### config.mk
export PLATFORM = ihp-sg13g2
export DESIGN_NAME = keypad_emulator
export DESIGN_NICKNAME = d
export VERILOG_FILES = /design/src/rtl/keypad_emulator.sv
export SDC_FILE = /design/constraint.sdc
export NUM_CORES = 1
export LEC_CHECK = 0
export BUFFER_PORTS_ARGS = -buffer_cell sg13g2_buf_2
export CAP_MARGIN = 25
export CORE_UTILIZATION = 40
export DETAILED_ROUTE_END_ITERATION = 8
export GPL_TIMING_DRIVEN = 0
export PLACE_DENSITY = 0.69
export REMOVE_ABC_BUFFERS = 1
export SLEW_MARGIN = 20
export SYNTH_ARGS = -nofsm -noshare
export SYNTH_HDL_FRONTEND = slang
export SYNTH_SLANG_ARGS = --single-unit
### constraint.sdc
create_clock -name clk -period 3.4 [get_ports clk]
set_input_delay 0 -clock clk [delete_from_list [all_inputs] [get_ports clk]]
set_output_delay 0 -clock clk [all_outputs]
set_load 0.02 [all_outputs]
### src/rtl/keypad_emulator.sv
// keypad_emulator: emulates one closed key of a 4x4 active-low matrix keypad.
// A valid/ready command schedules press -> hold -> release -> gap, and the
// selected row line is pulled low only while the contact is closed and the
// scanner drives that key's column.
// Optional feature macro: KEYEMU_BOUNCE_EN adds LFSR contact bounce windows
// on both edges. Without it the contact is a clean step.
module keypad_emulator #(
    parameter int BOUNCE_CYCLES = 64,
    parameter int GAP_CYCLES    = 16,
    parameter int HOLD_W        = 24
) (
    input  logic              clk,
    input  logic              rst,
    input  logic [3:0]        columnas,
    output logic [3:0]        filas,
    input  logic              cmd_valid,
    output logic              cmd_ready,
    input  logic [1:0]        cmd_fila,
    input  logic [1:0]        cmd_col,
    input  logic [HOLD_W-1:0] cmd_hold,
    input  logic              cmd_abort,
    output logic              busy,
    output logic              done,
    output logic              contact
);

    // One shared counter, wide enough for every state's limit.
    localparam int BW    = $clog2(BOUNCE_CYCLES + 1);
    localparam int GW    = $clog2(GAP_CYCLES + 1);
    localparam int CW1   = (HOLD_W > BW) ? HOLD_W : BW;
    localparam int CNT_W = (CW1 > GW) ? CW1 : GW;

    localparam logic [CNT_W-1:0] GAP_LAST = CNT_W'(GAP_CYCLES - 1);

    typedef enum logic [2:0] {
        IDLE,
        PRESS_BOUNCE,
        HOLD,
        REL_BOUNCE,
        GAP
    } state_t;

`ifdef KEYEMU_BOUNCE_EN
    localparam logic [CNT_W-1:0] BNC_LAST = CNT_W'(BOUNCE_CYCLES - 1);
    localparam state_t AFTER_ACCEPT = PRESS_BOUNCE;
    localparam state_t AFTER_HOLD   = REL_BOUNCE;

    // Fibonacci LFSR, x^8 + x^6 + x^5 + x^4 + 1, shifting toward the MSB.
    function automatic logic [7:0] lfsr_next(input logic [7:0] v);
        return {v[6:0], v[7] ^ v[5] ^ v[4] ^ v[3]};
    endfunction

    logic [7:0] lfsr;
`else
    localparam state_t AFTER_ACCEPT = HOLD;
    localparam state_t AFTER_HOLD   = GAP;
`endif

    state_t            state;
    logic [CNT_W-1:0]  cnt;
    logic [1:0]        fila_q;
    logic [1:0]        col_q;
    logic [HOLD_W-1:0] hold_q;
    logic [CNT_W-1:0]  hold_last;
    logic              accept;

    assign accept    = cmd_valid && cmd_ready;
    assign hold_last = CNT_W'(hold_q) - CNT_W'(1);

    // Command fields captured on acceptance; a zero hold is promoted to one cycle.
    always_ff @(posedge clk) begin
        if (accept) begin
            fila_q <= cmd_fila;
            col_q  <= cmd_col;
            hold_q <= (cmd_hold == '0) ? HOLD_W'(1) : cmd_hold;
        end
    end

    // Sequencer: state, counter, LFSR and all registered status outputs.
    always_ff @(posedge clk or negedge rst) begin
        if (!rst) begin
            state     <= IDLE;
            cnt       <= '0;
            busy      <= 1'b0;
            done      <= 1'b0;
            cmd_ready <= 1'b0;
            contact   <= 1'b0;
`ifdef KEYEMU_BOUNCE_EN
            lfsr      <= 8'hA5;
`endif
        end else begin
            done <= 1'b0;
`ifdef KEYEMU_BOUNCE_EN
            contact <= (state == HOLD) ||
                       (((state == PRESS_BOUNCE) || (state == REL_BOUNCE)) && lfsr[0]);
`else
            contact <= (state == HOLD);
`endif
            case (state)
                IDLE: begin
                    // Abort is ignored here, so an accept always wins.
                    cmd_ready <= !accept;
                    busy      <= accept;
                    if (accept) begin
                        state <= AFTER_ACCEPT;
                        cnt   <= '0;
                    end
                end
`ifdef KEYEMU_BOUNCE_EN
                PRESS_BOUNCE: begin
                    lfsr <= lfsr_next(lfsr);
                    if (cmd_abort) begin
                        state <= REL_BOUNCE;
                        cnt   <= '0;
                    end else if (cnt == BNC_LAST) begin
                        state <= HOLD;
                        cnt   <= '0;
                    end else begin
                        cnt <= cnt + CNT_W'(1);
                    end
                end
                REL_BOUNCE: begin
                    lfsr <= lfsr_next(lfsr);
                    if (cnt == BNC_LAST) begin
                        state <= GAP;
                        cnt   <= '0;
                    end else begin
                        cnt <= cnt + CNT_W'(1);
                    end
                end
`endif
                HOLD: begin
                    if (cmd_abort || (cnt == hold_last)) begin
                        state <= AFTER_HOLD;
                        cnt   <= '0;
                    end else begin
                        cnt <= cnt + CNT_W'(1);
                    end
                end
                GAP: begin
                    if (cnt == GAP_LAST) begin
                        state     <= IDLE;
                        cnt       <= '0;
                        done      <= 1'b1;
                        busy      <= 1'b0;
                        cmd_ready <= 1'b1;
                    end else begin
                        cnt <= cnt + CNT_W'(1);
                    end
                end
                default: begin
                    state     <= IDLE;
                    cnt       <= '0;
                    busy      <= 1'b0;
                    cmd_ready <= 1'b0;
                end
            endcase
        end
    end

    // Row drive: only the latched row goes low, and only while its column is scanned.
    always_comb begin
        filas = 4'b1111;
        if (contact && !columnas[col_q]) begin
            filas[fila_q] = 1'b0;
        end
    end

endmodule

# --- Yosys cells after proc, flatten, opt, wreduce, memory -nomap -nowiden ---
# Index checks and enable logic that the tools add are counted.
op_classes:
  n_eq_ne: 7
  muxes: 19
  n_addsub: 2
  n_reduce_logical: 10
  n_lt_le_gt_ge: 3
  bitwise_logic: 2
ops:
  columns: ["op", "count"]
  rows:
  - ["$mux 24", 3]
  - ["$pmux 24 s3", 1]
  - ["$add 24x1->24 const B", 1]
  - ["$eq 24x24->1", 1]
  - ["$eq 24x4->1 const B", 1]
  - ["$logic_not 24->1", 1]
  - ["$sub 24x1->24 const B", 1]
  - ["$mux 3", 3]
  - ["$pmux 3 s3", 1]
  - ["$lt 2x3->1 const B", 2]
  - ["$mux 1", 6]
  - ["$pmux 1 s3", 2]
  - ["$mux 4", 1]
  - ["$ne 2x2->1 const B", 2]
  - ["$not 4->4", 1]
  - ["$eq 3x2->1 const B", 1]
  - ["$eq 3x3->1 const B", 1]
  - ["$logic_and 1x1->1", 3]
  - ["$logic_not 3->1", 1]
  - ["$reduce_and 3->1", 1]
  - ["$bmux 1 s2", 1]
  - ["$demux 1 s2", 1]
  - ["$ge 2x1->1 const B", 1]
  - ["$logic_not 1->1", 2]
  - ["other kinds (4)", 4]
word_totals:
  input_bits: 36
  elab_cells: 52
  regBits: 59

# --- Longest topological paths before layout ---
logic_depth:
  ltp_word: 6
  depth_mapped: 10

# --- Worst setup path after synthesis ---
# No wires, ideal clock.
synth_timing:
  path_type: "register -> register"
  startpoint: "reg hold_q[1]"
  endpoint: "reg cnt[15]"
  t_arrival_ns: 1.541
  setup_slack_ns: 1.737
  path_stages_with_launch: 10
  n_path_buf: 2
  synth_period_minus_slack_ns: 1.663
  required_time_ns: 3.278
  path_cell_list: "dfrbpq_1 nor4_2 nand3_1 buf_4 nor4_2 xnor2_1 nand4_1 nor4_2 buf_8 o21ai_1"
synth_between:
  elab_chain_len: 5
synth_lines:
  columns: ["item", "line", "rtl"]
  rows:
  - ["from (decl)", "63", "logic [HOLD_W-1:0] hold_q;"]
  - ["from (signal assigned)", "75", "hold_q <= (cmd_hold == '0) ? HOLD_W'(1) : cmd_hold;"]
  - ["$sub 24x1->24", "68", "assign hold_last = CNT_W'(hold_q) - CNT_W'(1);"]
  - ["$eq 24x24->1", "133", "if (cmd_abort || (cnt == hold_last)) begin"]
  - ["$logic_or 1x1->1", "133", null]
  - ["$mux 24", "133", null]
  - ["$pmux 24 s3", "99", "case (state)"]
  - ["to (signal assigned)", "137", "cnt <= cnt + CNT_W'(1);"]
  - ["to (signal assigned)", "148", "cnt <= cnt + CNT_W'(1);"]
  - ["to (decl)", "60", "logic [CNT_W-1:0] cnt;"]
# Every way passes these cells.
# A chain may end at the register's enable or synchronous reset.

# --- Worst setup path in the final report ---
layout_timing:
  startpoint: "reg hold_q[1]"
  endpoint: "reg cnt[18]"
# Same word-level chain as after synthesis.

==> impl_table.tex <==
\begin{tabular}{lr}
\hline
Metric & Value \\
\hline
\multicolumn{2}{l}{\textbf{Outcome}} \\
\quad Outcome & complete, but fails checks \\
\quad Violated checks & fanout limit \\
\multicolumn{2}{l}{\textbf{Timing}} \\
\quad Number of max-fanout violations in the final report & 1 \\
\quad Slew Limit Fails & 0 \\
\quad Fmax & between 400 and 500 MHz \\
\quad Smallest setup slack after layout & about 1200 ps \\
\quad Final-report hold violation count & 0 \\
\quad Largest clock skew in the final design & $\sim$8.4 ps \\
\quad Min Tclk post-route & $\sim$2200 ps \\
\quad Normalized max-slew margin & 80.6\% \\
\quad Tcrit/Tclk final & 64.8\% \\
\quad Pin slew with the least headroom to its limit & around 500 ps \\
\quad Setup\_tns & 0 ps \\
\quad Unrepaired setup endpoints after global routing & no \\
\quad Setup violation total in the final timing report & 0 \\
\multicolumn{2}{l}{\textbf{GRT}} \\
\quad Total track usage & 6.93\% \\
\quad Number of antenna violations at the first check in global routing & 0 \\
\quad Overflow after GRT & 0 \\
\quad Vias in the first global route & $\sim$3300 \\
\quad Wire length of the first global-routing pass & 21.0 mm \\
\quad Pin count of the biggest net entering global routing & 17 \\
\multicolumn{2}{l}{\textbf{Detailed routing}} \\
\quad Total via count in the routed design & about 3200 \\
\quad Initial DRC count & approximately 180 \\
\quad Count of unresolved DRC violations after routing & 0 \\
\quad Routed wire length & $\sim$13 mm \\
\quad Vias per cell & roughly 6.0 \\
\quad Drt wl/cell & approximately 25 µm \\
\quad Total iterations of the first detailed-routing run & 5 \\
\quad Remaining antenna violation count after routing & 0 \\
\multicolumn{2}{l}{\textbf{Critical path}} \\
\quad Crit path cell chain & nor4\_2 -> nand3\_1 -> nor4\_2 -> xnor2\_1 -> nand4\_1 -> nor4\_2 -> buf\_1 -> buf\_1 -> o21ai\_1 \\
\quad Buffers plus inverters on the worst setup path & 2 \\
\quad Critical path's top delay family & simple AND/OR/NAND/NOR gates \\
\quad Type of element launching the critical path & flop \\
\quad Element type at the critical path end & flop \\
\quad Required time worst endpoint & between 3000 and 4000 ps \\
\quad Maximum fanout along the worst path & 8 \\
\quad Arrival @ worst endpoint & around 2400 ps \\
\quad Cell with the largest stage delay on the worst path & sg13g2\_nand3\_1 \\
\quad Kind of critical path & flop to flop \\
\quad CP peak stage delay & approximately 420 ps \\
\quad Cell seen most often among critical-path stages & sg13g2\_nor4\_2 \\
\multicolumn{2}{l}{\textbf{Cells and area}} \\
\quad Layout overhead on the synthesized area & 21.4\% \\
\quad Fraction of final layout cells sized beyond drive strength 1 & about an eighth \\
\quad Antenna diode instance count & 0 \\
\quad Layout Nets & 564 \\
\multicolumn{2}{l}{\textbf{Clocking}} \\
\quad Clock sink count & between 50 and 60 \\
\quad CTS buffer count & 17 \\
\quad Library cell used as clock root buffer & sg13g2\_buf\_4 \\
\quad Buffer count from post-CTS setup fixing & 0 \\
\quad Hold-fix buffers, CTS & 31 \\
\quad Clock tree from TritonCTS & built \\
\quad Later-pin clock latency in the skew report & 340 ps \\
\quad Maximum buffer depth of the clock tree & 2 \\
\quad Maximum level of the CTS H-tree & 4 \\
\quad Clock-pin slew reported for the worst setup and hold paths after clock tree synthesis & about 30 ps \\
\quad Post-CTS Resized & 0 \\
\multicolumn{2}{l}{\textbf{Die}} \\
\quad Rows & 33 \\
\quad Chip height & 164 µm \\
\quad Well tap count & 0 \\
\quad Standard cell core area & approximately 16000 µm² \\
\quad Die footprint & around 27000 µm² \\
\quad Effective utilization at floorplan & 41.6\% \\
\quad Chip Width & $\sim$160 µm \\
\quad Boundary pin count & 44 \\
\multicolumn{2}{l}{\textbf{Place}} \\
\quad Final RePlAce weighted congestion & about 0.44 \\
\quad Quantity of I/O buffers inserted on ports & 43 \\
\quad HPWL Detailed & 9.88 mm \\
\quad Worst Setup Slack post-DPL & about 1200 ps \\
\multicolumn{2}{l}{\textbf{Yosys}} \\
\quad Post-synthesis register bit count & 58 \\
\quad Share of the synthesized area in the top cell type & 42.4\% \\
\quad Total of warnings raised by yosys & 1 \\
\quad Top cells by instance count after synthesis & sg13g2\_dfrbpq\_1 (58), sg13g2\_o21ai\_1 (36), sg13g2\_mux2\_1 (32) \\
\quad Synth area leader & sg13g2\_dfrbpq\_1 \\
\quad Mean post-synth cell area & 16.5 µm² \\
\quad Synthesized netlist cell count & 407 \\
\quad Synth area leaders & sg13g2\_dfrbpq\_1 (42\%), sg13g2\_mux2\_1 (8.7\%), sg13g2\_xnor2\_1 (5.2\%), sg13g2\_o21ai\_1 (4.9\%), sg13g2\_xor2\_1 (4.5\%) \\
\quad Most numerous cell in the Yosys netlist & sg13g2\_dfrbpq\_1 \\
\quad Most instantiated flip-flop cell in the synthesis netlist & sg13g2\_dfrbpq\_1 \\
\quad Proportion of synthesized chip area in sequential cells & 42.4\% \\
\quad Cell Area, Synth & $\sim$6700 µm² \\
\quad Library cells used by synthesis & 36 \\
\multicolumn{2}{l}{\textbf{Power and ir drop}} \\
\quad Worst IR drop on VDD & 7010 µV \\
\quad Power density normalized to cell area & 323 nW/µm² \\
\quad Leakage dissipation & between 500 and 600 nW \\
\multicolumn{2}{l}{\textbf{Min path}} \\
\quad HP Class & input pin to flop \\
\multicolumn{2}{l}{\textbf{Flow run}} \\
\quad Max-Cap Viols & 0 \\
\hline
\end{tabular}
registers in the layout, indices dropped and copies added, names as in the netlist:
signal	cells
fila_q	2
col_q	2
cnt	24
contact	1
state	2
busy	1
hold_q	24
cmd_ready	1
done	1
final timing paths:
path / from / to / slack, ps / cells past startpoint
worst max-delay path: hold_q[1]$_SDFFCE_PP0P_ / cnt[18]$_DFFE_PN0P_ / 1200 / 9
worst min-delay path: cmd_valid / cnt[2]$_DFFE_PN0P_ / 180 / 6
worst max register to register: hold_q[1]$_SDFFCE_PP0P_ / cnt[18]$_DFFE_PN0P_ / 1200 / 9
worst min register to register: state[1]$_DFFE_PN0P_ / state[2]$_DFFE_PN0P_ / 310 / 1
max in group asynchronous: rst / cnt[1]$_DFFE_PN0P_ / 2480 / 5
min in group asynchronous: rst / cnt[4]$_DFFE_PN0P_ / 350 / 3
layer usage:
layer	vias to the layer above	track usage, %	routed length (µm)
Metal4	2	0.338	442
Metal5	-	0	3
Metal2	1435	18.5	7410
Metal1	1681	-	-
Metal3	73	9.87	5180
layout by cell type (no fill, tap or decap), drive strengths merged, types with 18 or more instances in the layout:
cell type,n
mux2,34
inv,20
o21ai,36
dlygate4sd3,31
tiehi,28
or2,23
nand2b,30
nor2,18
xnor2,24
xor2,21
dfrbpq,58
buf,87
nor4,21
cell type report:
cell class	instances	area [µm²]
clock buffers	17	392
fillers	903	7970
multi-input cells	308	3500
repair buffers	101	1090
flip-flops and latches	58	2840
clock inverters	6	32.7
tie cells	28	203
inverters	14	76.2
logic make-up (layout without fill, tap and decap cells):
| logic type | after synthesis | in the layout | share of synthesized area, % |
|---|---|---|---|
| buf+inv | 40 | 138 | 5.33 |
| simple gates | 178 | 178 | 25.5 |
| compound gates | 50 | 50 | 7.06 |
| flops | 58 | 58 | 42.4 |
| other cells | 1 | 28 | 0.108 |
| mux | 35 | 35 | 9.82 |
| xor+xnor | 45 | 45 | 9.74 |
tightest hold or removal path, delay by kind of cell:
family | cells | cell delay, ps
AO/OA/AOI/OAI | 3 | 260
buffers and inverters | 1 | 60
XOR/XNOR | 1 | 90
AND/OR/NAND/NOR | 1 | 70
stage by stage:
step	instances	hold WS (ps)	instance area (µm²)	utilization, %	total power, mW
finish	532	177	8140	50.5	2.62
detailed placement	478	196	7200	44.7	2.04
global route	532	189	8140	50.5	2.77
global placement	451	193	7010	43.5	1.98
floorplan	408	97.0	6620	-	1.84
CTS	532	159	8140	50.5	2.63
power by group:
group	switching (mW)	internal, mW
logic	0.309	0.370
registers	0.167	1.21
clock network	0.204	0.359
Power figures use the tool's default switching activity.
